`src/rtl/uart_pkg.sv`:
```
// Shared definitions for the memory-mapped UART transmitter.
// Holds the register offsets within the 16-byte window, the STATUS bit
// layout, and the transmit FSM state encoding.
package uart_pkg;

  localparam logic [3:0] REG_TXDATA   = 4'h0;
  localparam logic [3:0] REG_STATUS   = 4'h4;
  localparam logic [3:0] REG_BAUD_DIV = 4'h8;

  localparam int STAT_FULL      = 0;
  localparam int STAT_EMPTY     = 1;
  localparam int STAT_BUSY      = 2;
  localparam int STAT_OVERFLOW  = 3;
  localparam int STAT_COUNT_LSB = 4;
  localparam int STAT_COUNT_W   = 5;

  typedef enum logic [1:0] {
    ST_IDLE  = 2'd0,
    ST_START = 2'd1,
    ST_DATA  = 2'd2,
    ST_STOP  = 2'd3
  } tx_state_t;

endpackage

```
`src/rtl/sync_fifo.sv`:
```
// Single-clock FIFO with registered pointers and a fall-through head.
// Ports:
//   clk, reset          clock, synchronous active-high reset
//   push, push_data     write request and data
//   push_drop           push requested but refused (full, no pop this cycle)
//   pop, pop_data       read request; pop_data is the current head
//   full, empty, count  occupancy flags and entry count
// A push while full is accepted when a pop happens in the same cycle, so the
// count stays unchanged in that case.
module sync_fifo #(
  parameter int WIDTH = 8,
  parameter int DEPTH = 4
) (
  input  logic                   clk,
  input  logic                   reset,
  input  logic                   push,
  input  logic [WIDTH-1:0]       push_data,
  output logic                   push_drop,
  input  logic                   pop,
  output logic [WIDTH-1:0]       pop_data,
  output logic                   full,
  output logic                   empty,
  output logic [$clog2(DEPTH):0] count
);

  localparam int AW = $clog2(DEPTH);
  localparam int CW = AW + 1;

  logic [WIDTH-1:0] mem [DEPTH];
  logic [AW-1:0]    wr_ptr;
  logic [AW-1:0]    rd_ptr;
  logic             do_push;
  logic             do_pop;

  assign full      = (count == CW'(DEPTH));
  assign empty     = (count == '0);
  assign do_pop    = pop && !empty;
  assign do_push   = push && (!full || do_pop);
  assign push_drop = push && !do_push;
  assign pop_data  = mem[rd_ptr];

  // Pointers are AW bits wide, so they wrap modulo DEPTH on their own.
  always_ff @(posedge clk) begin
    if (reset) begin
      wr_ptr <= '0;
      rd_ptr <= '0;
      count  <= '0;
    end else begin
      if (do_push) wr_ptr <= wr_ptr + AW'(1);
      if (do_pop)  rd_ptr <= rd_ptr + AW'(1);
      case ({do_push, do_pop})
        2'b10:   count <= count + CW'(1);
        2'b01:   count <= count - CW'(1);
        default: ;
      endcase
    end
  end

  always_ff @(posedge clk) begin
    if (do_push) mem[wr_ptr] <= push_data;
  end

endmodule

```
`src/rtl/mmio_uart_tx.sv`:
```
// Memory-mapped 8N1 UART transmitter sitting beside dmem on the data bus.
// Ports:
//   clk, reset              clock, synchronous active-high reset
//   ip_data_addr/wr/rd      processor byte address and strobes
//   ip_data_mask            byte-lane enables for writes
//   ip_data_from_proc       write data
//   op_data_valid           one-cycle acknowledge, one cycle after a hit
//   op_data_from_uart       registered read data, zero without an ack
//   op_tx                   serial line, idle high
//
// state   | meaning
// IDLE    | line high; pops the FIFO head and starts a frame when available
// START   | start bit (low) for div cycles
// DATA    | 8 data bits LSB first, div cycles each
// STOP    | stop bit (high) for div cycles
module mmio_uart_tx
  import uart_pkg::*;
#(
  parameter logic [31:0] BASE_ADDR      = 32'h0000_1000,
  parameter int          FIFO_DEPTH     = 4,
  parameter logic [15:0] RESET_BAUD_DIV = 16'd16
) (
  input  logic        clk,
  input  logic        reset,
  input  logic [31:0] ip_data_addr,
  input  logic        ip_data_wr,
  input  logic [3:0]  ip_data_mask,
  input  logic [31:0] ip_data_from_proc,
  input  logic        ip_data_rd,
  output logic        op_data_valid,
  output logic [31:0] op_data_from_uart,
  output logic        op_tx
);

  localparam int CW = $clog2(FIFO_DEPTH) + 1;

  logic [3:0]  offset;
  logic        hit, wr_hit, rd_hit;
  logic        push_req, status_rd;
  logic [31:0] rd_mux;
  logic [15:0] baud_div, div_eff, div_lat, baud_cnt;
  logic        overflow;
  logic        busy;

  logic          fifo_pop, fifo_full, fifo_empty, fifo_drop;
  logic [7:0]    fifo_head;
  logic [CW-1:0] fifo_count;

  tx_state_t   state, state_next;
  logic [2:0]  bit_cnt;
  logic [7:0]  shift;
  logic        baud_tc;

  // Upper data bits and lanes 2..3 have no register behind them.
  logic unused_bits;
  assign unused_bits = ^{ip_data_from_proc[31:16], ip_data_mask[3:2]};

  assign offset = ip_data_addr[3:0];
  assign hit    = (ip_data_rd || ip_data_wr) && (ip_data_addr[31:4] == BASE_ADDR[31:4]);
  assign wr_hit = hit && ip_data_wr;
  // rd together with wr is handled as a plain write returning zero.
  assign rd_hit = hit && ip_data_rd && !ip_data_wr;

  assign push_req  = wr_hit && (offset == REG_TXDATA) && ip_data_mask[0];
  assign status_rd = rd_hit && (offset == REG_STATUS);

  assign div_eff  = (baud_div == 16'd0) ? 16'd1 : baud_div;
  assign baud_tc  = (baud_cnt == 16'd0);
  assign fifo_pop = (state == ST_IDLE) && !fifo_empty;

  sync_fifo #(
    .WIDTH (8),
    .DEPTH (FIFO_DEPTH)
  ) u_fifo (
    .clk       (clk),
    .reset     (reset),
    .push      (push_req),
    .push_data (ip_data_from_proc[7:0]),
    .push_drop (fifo_drop),
    .pop       (fifo_pop),
    .pop_data  (fifo_head),
    .full      (fifo_full),
    .empty     (fifo_empty),
    .count     (fifo_count)
  );

  always_comb begin
    rd_mux = '0;
    case (offset)
      REG_STATUS: begin
        rd_mux[STAT_FULL]     = fifo_full;
        rd_mux[STAT_EMPTY]    = fifo_empty;
        rd_mux[STAT_BUSY]     = busy;
        rd_mux[STAT_OVERFLOW] = overflow;
        rd_mux[STAT_COUNT_LSB +: STAT_COUNT_W] = STAT_COUNT_W'(fifo_count);
      end
      REG_BAUD_DIV: rd_mux[15:0] = baud_div;
      default: ;
    endcase
  end

  always_ff @(posedge clk) begin
    if (reset) begin
      op_data_valid     <= 1'b0;
      op_data_from_uart <= '0;
      baud_div          <= RESET_BAUD_DIV;
      overflow          <= 1'b0;
    end else begin
      op_data_valid     <= hit;
      op_data_from_uart <= rd_hit ? rd_mux : '0;
      if (wr_hit && (offset == REG_BAUD_DIV)) begin
        if (ip_data_mask[0]) baud_div[7:0]  <= ip_data_from_proc[7:0];
        if (ip_data_mask[1]) baud_div[15:8] <= ip_data_from_proc[15:8];
      end
      // A drop in the same cycle as a STATUS read keeps the flag set.
      if (fifo_drop)      overflow <= 1'b1;
      else if (status_rd) overflow <= 1'b0;
    end
  end

  always_ff @(posedge clk) begin
    if (reset) state <= ST_IDLE;
    else       state <= state_next;
  end

  always_comb begin
    state_next = state;
    case (state)
      ST_IDLE:  if (!fifo_empty)                 state_next = ST_START;
      ST_START: if (baud_tc)                     state_next = ST_DATA;
      ST_DATA:  if (baud_tc && bit_cnt == 3'd7)  state_next = ST_STOP;
      ST_STOP:  if (baud_tc)                     state_next = ST_IDLE;
      default:                                   state_next = ST_IDLE;
    endcase
  end

  // Divider is captured at frame start so BAUD_DIV writes only affect later frames.
  always_ff @(posedge clk) begin
    if (reset) begin
      baud_cnt <= '0;
      bit_cnt  <= '0;
      shift    <= '0;
      div_lat  <= 16'd1;
    end else begin
      case (state)
        ST_IDLE: if (!fifo_empty) begin
          shift    <= fifo_head;
          bit_cnt  <= '0;
          baud_cnt <= div_eff - 16'd1;
          div_lat  <= div_eff;
        end
        ST_START: baud_cnt <= baud_tc ? div_lat - 16'd1 : baud_cnt - 16'd1;
        ST_DATA: begin
          if (baud_tc) begin
            baud_cnt <= div_lat - 16'd1;
            shift    <= shift >> 1;
            bit_cnt  <= bit_cnt + 3'd1;
          end else begin
            baud_cnt <= baud_cnt - 16'd1;
          end
        end
        ST_STOP: if (!baud_tc) baud_cnt <= baud_cnt - 16'd1;
        default: ;
      endcase
    end
  end

  always_comb begin
    op_tx = 1'b1;
    busy  = (state != ST_IDLE);
    case (state)
      ST_START: op_tx = 1'b0;
      ST_DATA:  op_tx = shift[0];
      default:  op_tx = 1'b1;
    endcase
  end

endmodule

```
`config.mk`:
```
export PLATFORM = ihp-sg13g2
export DESIGN_NAME = mmio_uart_tx
export DESIGN_NICKNAME = d
export VERILOG_FILES = /design/src/rtl/uart_pkg.sv /design/src/rtl/sync_fifo.sv /design/src/rtl/mmio_uart_tx.sv
export SDC_FILE = /design/constraint.sdc
export NUM_CORES = 1
export LEC_CHECK = 0
export BUFFER_PORTS_ARGS = -buffer_cell sg13g2_buf_4
export CORE_ASPECT_RATIO = 0.8
export CORE_MARGIN = 17
export CORE_UTILIZATION = 30
export DETAILED_ROUTE_END_ITERATION = 16
export PLACE_DENSITY = 0.51
export SKIP_CTS_REPAIR_TIMING = 1
export SYNTH_ARGS = -nofsm -noshare
export SYNTH_HDL_FRONTEND = slang
export SYNTH_SLANG_ARGS = --single-unit
```
`constraint.sdc`:
```
create_clock -name clk -period 3.53 [get_ports clk]
set_input_delay 0.706 -clock clk [delete_from_list [all_inputs] [get_ports clk]]
set_output_delay 0.706 -clock clk [all_outputs]
set_load 0.05 [all_outputs]
```
`ihp-sg13g2_excerpts/config.mk`:
```
# Excerpt of ihp-sg13g2/config.mk
# A value set with ?= is a default, which the design's own settings replace.
export DONT_USE_CELLS += \
sg13g2_lgcp_1 \
sg13g2_sighold \
sg13g2_slgcp_1 \
sg13g2_dfrbp_2
export IO_PLACER_V ?= Metal2
export IO_PLACER_H ?= Metal3
export CORE_MARGIN ?= 17.5
export PLACE_DENSITY ?= 0.65
export MIN_ROUTING_LAYER    ?= Metal2
export MAX_ROUTING_LAYER    ?= Metal5
```
`ihp-sg13g2_excerpts/tech.lef`:
```
# Excerpt of ihp-sg13g2/lef/sg13g2_tech.lef
LAYER Metal2
  TYPE ROUTING ;
  DIRECTION VERTICAL ;
  PITCH 0.48 ;
  WIDTH 0.20 ;
END Metal2
LAYER Metal3
  TYPE ROUTING ;
  DIRECTION HORIZONTAL ;
  PITCH 0.42 ;
  WIDTH 0.20 ;
END Metal3
LAYER Metal4
  TYPE ROUTING ;
  DIRECTION VERTICAL ;
  PITCH 0.48 ;
  WIDTH 0.20 ;
END Metal4
LAYER Metal5
  TYPE ROUTING ;
  DIRECTION HORIZONTAL ;
  PITCH 0.42 ;
  WIDTH 0.20 ;
END Metal5
# Excerpt of ihp-sg13g2/lef/sg13g2_stdcell.lef
SITE CoreSite
  CLASS CORE ;
  SIZE 0.48 BY 3.78 ;
END CoreSite
```
`ihp-sg13g2_excerpts/setRC.tcl`:
```
# Excerpt of ihp-sg13g2/setRC.tcl
# Resistance in kohm and capacitance in pF, per um of wire. Final timing uses extracted values instead.
set_layer_rc -layer Metal2 -resistance 2.53519E-03 -capacitance 1.69121E-04
set_layer_rc -layer Metal3 -resistance 1.54329E-03 -capacitance 1.82832E-04
set_layer_rc -layer Metal4 -resistance 6.31424E-04 -capacitance 1.66454E-04
set_layer_rc -layer Metal5 -resistance 6.84051E-04 -capacitance 8.57431E-05
set_wire_rc -signal -resistance 2.07259E-03 -capacitance 1.73072E-04
set_wire_rc -clock -resistance 2.48603E-03 -capacitance 1.44812E-04
```
`ihp-sg13g2_excerpts/cells.lib`:
```
/* Excerpt of the cell library that the flow read, with its values unchanged. It holds, for a
   selection of cell families, the type with the most total area after synthesis. It also covers
   part of the worst setup path after synthesis. Some of that path's arcs have their delay table,
   with only the index points near the path's slews and loads. Where several tables fit an arc's
   edges, the slowest sets its delay; tables that set no delay on this path are left out. Everything
   else is left out. */
/* ihp-sg13g2/lib/sg13g2_stdcell_typ_1p20V_25C.lib */
library (sg13g2_stdcell_typ_1p20V_25C) {
  delay_model : table_lookup;
  capacitive_load_unit (1,pf);
  leakage_power_unit : "1pW";
  time_unit : "1ns";
  voltage_unit : "1V";
  nom_temperature : 25;
  nom_voltage : 1.2;
  operating_conditions (sg13g2_stdcell_typ_1p20V_25C) {
    process : 1;
    temperature : 25;
    voltage : 1.2;
  }
  lu_table_template (TIMING_DELAY_7x7ds1) {
    variable_1 : input_net_transition;
    variable_2 : total_output_net_capacitance;
  }
  cell (sg13g2_a21oi_1) {
    area : 9.072;
    cell_leakage_power : 114.477;
    pin (Y) {
      direction : "output";
      function : "!((A1*A2)+B1)";
      max_capacitance : 0.3;
    }
    pin (A1) {
      direction : "input";
      capacitance : 0.00301392;
      rise_capacitance : 0.00298592;
      fall_capacitance : 0.00304192;
    }
    pin (A2) {
      direction : "input";
      capacitance : 0.00304949;
      rise_capacitance : 0.00309582;
      fall_capacitance : 0.00300316;
    }
    pin (B1) {
      direction : "input";
      capacitance : 0.00287829;
      rise_capacitance : 0.0029488;
      fall_capacitance : 0.00280779;
    }
  }
  cell (sg13g2_buf_2) {
    area : 9.072;
    pin (X) {
      direction : "output";
      function : "A";
      max_capacitance : 0.6;
      timing () {
        related_pin : "A";
        timing_sense : positive_unate;
        timing_type : combinational;
        cell_rise (TIMING_DELAY_7x7ds1) {
          index_1 ("0.0186, 0.0966, 0.174");
          index_2 ("0.001, 0.0468, 0.078");
          values ( \
            "0.0560683, 0.126202, 0.169967", \
            "0.0935084, 0.164723, 0.20844", \
            "0.117733, 0.190429, 0.234213" \
          );
        }
      }
    }
    pin (A) {
      direction : "input";
      capacitance : 0.00261926;
      rise_capacitance : 0.002663;
      fall_capacitance : 0.00257552;
    }
  }
  cell (sg13g2_dfrbpq_1) {
    area : 48.9888;
    cell_leakage_power : 510.516;
    pin (Q) {
      direction : "output";
      function : "IQ";
      max_capacitance : 0.3;
    }
    pin (CLK) {
      direction : "input";
      capacitance : 0.00276968;
      rise_capacitance : 0.00296935;
      fall_capacitance : 0.00253673;
    }
    pin (D) {
      direction : "input";
      capacitance : 0.00141962;
      rise_capacitance : 0.00140953;
      fall_capacitance : 0.00142972;
    }
    pin (RESET_B) {
      direction : "input";
      capacitance : 0.00508666;
      rise_capacitance : 0.00509659;
      fall_capacitance : 0.00507838;
    }
    ff (IQ,IQN) {
      clear : "RESET_B'";
      clocked_on : "CLK";
      next_state : "D";
    }
  }
  cell (sg13g2_mux2_1) {
    area : 18.144;
    cell_leakage_power : 246.339;
    pin (X) {
      direction : "output";
      function : "(!S*A0)+(S*A1)";
      max_capacitance : 0.3;
      timing () {
        related_pin : "S";
        timing_sense : negative_unate;
        timing_type : combinational;
        when : "(A0 * !A1)";
        cell_fall (TIMING_DELAY_7x7ds1) {
          index_1 ("0.0966, 0.174");
          index_2 ("0.001, 0.0234");
          values ( \
            "0.171992, 0.237997", \
            "0.193266, 0.259153" \
          );
        }
      }
    }
    pin (A0) {
      direction : "input";
      capacitance : 0.00278055;
      rise_capacitance : 0.00282301;
      fall_capacitance : 0.00273808;
    }
    pin (A1) {
      direction : "input";
      capacitance : 0.00288461;
      rise_capacitance : 0.0029269;
      fall_capacitance : 0.00284232;
    }
    pin (S) {
      direction : "input";
      capacitance : 0.00505031;
      rise_capacitance : 0.00509659;
      fall_capacitance : 0.00500403;
    }
  }
  cell (sg13g2_nand2_1) {
    area : 7.2576;
    cell_leakage_power : 81.2456;
    pin (Y) {
      direction : "output";
      function : "!(A*B)";
      max_capacitance : 0.3;
    }
    pin (A) {
      direction : "input";
      capacitance : 0.00288593;
      rise_capacitance : 0.00292764;
      fall_capacitance : 0.00284422;
    }
    pin (B) {
      direction : "input";
      capacitance : 0.00297812;
      rise_capacitance : 0.00309603;
      fall_capacitance : 0.0028602;
    }
  }
  cell (sg13g2_nand3_1) {
    area : 9.072;
    pin (Y) {
      direction : "output";
      function : "!(A*B*C)";
      max_capacitance : 0.3;
      timing () {
        related_pin : "B";
        timing_sense : negative_unate;
        timing_type : combinational;
        cell_fall (TIMING_DELAY_7x7ds1) {
          index_1 ("0.0186, 0.0966");
          index_2 ("0.001, 0.0234, 0.039");
          values ( \
            "0.0533148, 0.188643, 0.281644", \
            "0.0793009, 0.223065, 0.316535" \
          );
        }
      }
    }
    pin (A) {
      direction : "input";
      capacitance : 0.00287977;
      rise_capacitance : 0.00291574;
      fall_capacitance : 0.0028438;
    }
    pin (B) {
      direction : "input";
      capacitance : 0.00300949;
      rise_capacitance : 0.00311491;
      fall_capacitance : 0.00290407;
    }
    pin (C) {
      direction : "input";
      capacitance : 0.00297917;
      rise_capacitance : 0.00310025;
      fall_capacitance : 0.00285809;
    }
  }
  cell (sg13g2_nand4_1) {
    area : 10.8864;
    pin (Y) {
      direction : "output";
      function : "!(A*B*C*D)";
      max_capacitance : 0.3;
      timing () {
        related_pin : "D";
        timing_sense : negative_unate;
        timing_type : combinational;
        cell_fall (TIMING_DELAY_7x7ds1) {
          index_1 ("0.0966, 0.174, 0.3294");
          index_2 ("0.001, 0.0234");
          values ( \
            "0.108794, 0.289985", \
            "0.1265, 0.313436", \
            "0.15249, 0.354015" \
          );
        }
      }
    }
    pin (A) {
      direction : "input";
      capacitance : 0.00287103;
      rise_capacitance : 0.00290247;
      fall_capacitance : 0.00283958;
    }
    pin (B) {
      direction : "input";
      capacitance : 0.00301034;
      rise_capacitance : 0.00310698;
      fall_capacitance : 0.00291369;
    }
    pin (C) {
      direction : "input";
      capacitance : 0.00302907;
      rise_capacitance : 0.00313842;
      fall_capacitance : 0.00291972;
    }
    pin (D) {
      direction : "input";
      capacitance : 0.00299934;
      rise_capacitance : 0.00312127;
      fall_capacitance : 0.00287742;
    }
  }
  cell (sg13g2_nor3_1) {
    area : 9.072;
    pin (Y) {
      direction : "output";
      function : "!(A+B+C)";
      max_capacitance : 0.3;
      timing () {
        related_pin : "C";
        timing_sense : negative_unate;
        timing_type : combinational;
        cell_rise (TIMING_DELAY_7x7ds1) {
          index_1 ("0.0186, 0.0966");
          index_2 ("0.001, 0.0234");
          values ( \
            "0.05497, 0.255903", \
            "0.079928, 0.28532" \
          );
        }
      }
    }
    pin (A) {
      direction : "input";
      capacitance : 0.00301098;
      rise_capacitance : 0.00297013;
      fall_capacitance : 0.00305182;
    }
    pin (B) {
      direction : "input";
      capacitance : 0.00302226;
      rise_capacitance : 0.00301265;
      fall_capacitance : 0.00303188;
    }
    pin (C) {
      direction : "input";
      capacitance : 0.00289876;
      rise_capacitance : 0.00297618;
      fall_capacitance : 0.00282134;
    }
  }
}
```
The excerpt's cells in the synthesized netlist

Cells by type:

| library cell                  | number | total area (um^2) |
|---|---|---|
| dfrbpq_1                      | 120    | 5878.7 |
| mux2_1                        | 42     | 762.0 |
| nand2_1                       | 92     | 667.7 |
| a21oi_1                       | 61     | 553.4 |
| nor3_1                        | 32     | 290.3 |
| nand3_1                       | 23     | 208.7 |
| nand4_1                       | 16     | 174.2 |
| buf_2                         | 5      | 45.4 |
| types not in the excerpt (27) | 347    | 3532.1 |
| all cells                     | 738    | 12112.4 |

Worst setup path after synthesis, arc by arc

No wires, ideal clock.

Path type: in2reg
Arrival at the input port: 0.7060 ns

Arc by arc:

| library cell | timing arc | edges        | input transition (ns) | load (pF) | cell delay (ns) | output arrival (ns) |
|---|---|---|---|---|---|---|
| nor4_1       | A -> Y     | fall -> rise | 0.0000                | 0.0031    | 0.1351          | 0.8411 |
| nand4_1      | D -> Y     | rise -> fall | 0.1148                | 0.0089    | 0.1772          | 1.0182 |
| nor3_1       | A -> Y     | fall -> rise | 0.1429                | 0.0027    | 0.1268          | 1.1450 |
| buf_2        | A -> X     | rise -> rise | 0.0910                | 0.0286    | 0.1337          | 1.2787 |
| nand3_1      | B -> Y     | rise -> fall | 0.0702                | 0.0028    | 0.0820          | 1.3607 |
| nor3_1       | C -> Y     | fall -> rise | 0.0589                | 0.0023    | 0.0796          | 1.4403 |
| buf_1        | A -> X     | rise -> rise | 0.0750                | 0.0408    | 0.1884          | 1.6287 |
| mux2_1       | S -> X     | rise -> fall | 0.1739                | 0.0014    | 0.1945          | 1.8232 |

Arrival: 1.8232 ns
Required time: 3.4084 ns
Slack: 1.5852 ns

==> results.sh <==
export IMPL_status="finished, violations left"
export IMPL_violations="fanout limit"
export IMPL_highest_layer="Metal5"
export IMPL_h_tree_depth=5
export IMPL_grt_max_degree=17
export IMPL_tap_cells=0
export IMPL_worst_slew_pin_slew_ns=0.544
export IMPL_antenna_found_initial=0
export IMPL_hold_path_depth=2
export IMPL_wl_um=25500
export IMPL_holdPathEnd="overflow"
export IMPL_slowest_delay_ns=0.46
export IMPL_drt_iter0_markers=232
export IMPL_dp_cells=895
export IMPL_netlist_area_um2=12100
export IMPL_final_cells=952
export IMPL_power_density_nw_per_um2=348
export IMPL_path_depth=7
export IMPL_synth_ff_type="dfrbpq_1"
export IMPL_wl_per_cell_um=26.8
export IMPL_p_leak_uw=1.62
export IMPL_synth_cell_types=35
export IMPL_syn_area_per_cell_um2=16.4
export IMPL_critical_path_class="input pin to register"
export IMPL_slew_viol_final=0
export IMPL_dr_pass1_iters=4
export IMPL_diodes=0
export IMPL_chipHeight_um=214
export IMPL_routed_wl_metal4_um=259
export IMPL_yosysSeqAreaShare=0.485
export IMPL_via_per_inst=5.73
export IMPL_route_detailed_drc=0
export IMPL_worst_clock_skew_ns=0.00514
export IMPL_final_layout_size_suffix_gt1_frac=0.133
export IMPL_critPathSlowestCell="nand3b_1"
export IMPL_die_w_um=259
export IMPL_synth_area_leader_cell="dfrbpq_1"
export IMPL_slew_headroom=0.783
export IMPL_fin_setup_tns_ns=0
export IMPL_coreArea_um2=39800
export IMPL_vias=5453
export IMPL_cts_root_buf="buf_8"
export IMPL_clk_pin_slew_ns=0.03
export IMPL_cts_sinks=120
export IMPL_wl_metal3_um=13200
export IMPL_peakVddDrop_v=0.00638
export IMPL_place_hpwl_um=19400
export IMPL_path_delay_family="simple AND/OR/NAND/NOR gates"
export IMPL_ys_top_cells_by_count="120 x dfrbpq_1, 92 x nand2_1, 74 x buf_1, 66 x nor2_1, 61 x a21oi_1"
export IMPL_row_count=47
export IMPL_drv_fanout=1
export IMPL_wl_metal2_um=11900
export IMPL_worstReg2RegEnd="baud_cnt[10]"
export IMPL_rsz0062_at_grt="no"
export IMPL_place_gp_congestion=0.589
export IMPL_rr_startpoint="baud_cnt[0]"
export IMPL_cts_buffers=49
export IMPL_timing_final_crit_share=0.606
export IMPL_cts_buffer_depth=3
export IMPL_gr_usage_all_layers=0.0632
export IMPL_setup_viol=0
export IMPL_whs_ns=0.309
export IMPL_required_ns=3.78
export IMPL_ff2ff_path_depth=7
export IMPL_grt_overflow=0
export IMPL_grt_pass1_wl_um=40000
export IMPL_startpoint_type="input pin"
export IMPL_synth_most_common_cell="dfrbpq_1"
export IMPL_insertion_delay_ns=0.37
export IMPL_start_util=0.304
export IMPL_grt_pass1_vias=5937
export IMPL_ff2ff_setup_slack_ns=1.59
export IMPL_synthCells=738
export IMPL_worst_setup_path_end_kind="register"
export IMPL_critPathArrivalTime_ns=2.38
export IMPL_path_cells="buf_4 -> nor4_1 -> nand4_1 -> nor3_1 -> and3_1 -> nand3b_1 -> mux2_1"
export IMPL_min_path_type="register to register"
export IMPL_hold_viol=0
export IMPL_final_nets=1018
export IMPL_io_buffers=71
export IMPL_area_growth_pct=25.6
export IMPL_path_buf_inv=1
export IMPL_cts_tree="built"
export IMPL_ioPinCount=106
export IMPL_cp_max_fo=8
export IMPL_yosys_warnings=1
export IMPL_min_period_ns=2.14
export IMPL_ys_ff_latch=120
export IMPL_die_area_um2=55300
export IMPL_min_from="overflow"
export IMPL_max_freq_mhz=468
export IMPL_drv_cap=0
export IMPL_ant_nets=0
export IMPL_ys_top_cells_by_area="dfrbpq_1 49%, mux2_1 6.3%, nand2_1 5.5%, a21oi_1 4.6%, buf_1 4.4%"
export IMPL_synth_top_cell_area_share=0.485
[power by group]
group	internal [uW]	total, uW	switching, uW
Sequential	2000	2080	83.2
Combinational	466	1310	845
Clock	1350	1900	550
Total	3810	5290	1480
[sequential cells by signal, summed over array words and instances (netlist names), named ones only]
register,flops
div_lat,16
state,2
baud_cnt,16
op_data_valid,1
bit_cnt,3
u_fifo.wr_ptr,2
shift,8
baud_div,16
u_fifo.rd_ptr,2
op_data_from_uart,16
overflow,1
u_fifo.count,3
u_fifo.mem,32
[per-layer routing]
layer / vias to the layer above / track usage
Metal3: 57 / 0.121
Metal4: 2 / 0
Metal2: 2439 / 0.132
Metal1: 2955 / -
Metal5: - / 0
[cells by family after synthesis]
family,after synthesis,share of synthesized area
flops,120,0.485
buf+inv,102,0.0667
simple gates,308,0.225
mux,50,0.0881
other cells,2,0.00120
compound gates,138,0.112
xor+xnor,18,0.0216
[stage by stage]
step / utilization / instance area, um2 / power, uW / worst slack, ns
floorplan: - / 13100 / 3120 / 1.59
global route: 0.382 / 15200 / 5550 / 1.22
global placement: 0.343 / 13700 / 3400 / 1.03
detailed placement: 0.343 / 13700 / 3390 / 0.992
finish: 0.382 / 15200 / 5290 / 1.39
CTS: 0.382 / 15200 / 5310 / 1.39
[worst reg2reg max path, stage by stage, from the launching register on]
cell	delay [ns]
dfrbpq_1	0.24
nor4_2	0.24
nand3_1	0.27
nor4_2	0.32
a22oi_1	0.34
buf_1	0.22
o21ai_1	0.14
a21oi_1	0.05
[worst max path at each step]
stage | from | end | slack [ns]
final | ip_data_addr[5] | u_fifo.mem[1][1] | 1.39
after detailed placement | ip_data_addr[5] | u_fifo.mem[3][0] | 0.99
after floorplan | ip_data_addr[6] | u_fifo.mem[0][0] | 1.59
after global placement | ip_data_addr[5] | u_fifo.mem[3][3] | 1.03
after global routing | ip_data_addr[5] | u_fifo.mem[3][3] | 1.22
after CTS | ip_data_addr[5] | u_fifo.mem[3][0] | 1.39
[final cells by class]
cell class	count	area [um2]
Fill cell	2508	24600
Sequential cell	120	5880
Multi-Input combinational cell	514	5410
Clock buffer	49	1500
Timing Repair Buffer	109	1310
Tie cell	136	987
Inverter	16	87.1
Clock inverter	8	43.5
[cell usage in the layout, fill, tap and decap left out, types with 7 or more instances in the layout]
cell type  netlist  routed
and2_1          20      20
nor2_1          66      66
inv_1           16      24
xor2_1           9       9
a21oi_1         61      61
a221oi_1         9       9
nand3_1         23      23
nand2_1         92      92
tielo            1      16
dfrbpq_1       120     120
xnor2_1          9       9
nor4_1          21      21
tiehi            1     120
a22oi_1         13      13
nor3_1          32      32
buf_4            3      71
nand4_1         16      16
mux2_1          42      42
buf_16           0      16
mux4_1           8       8
buf_1           74      38
o21ai_1         46      46
a21o_1           7       7
buf_8            4      33
(Power assumes the default switching activity.)
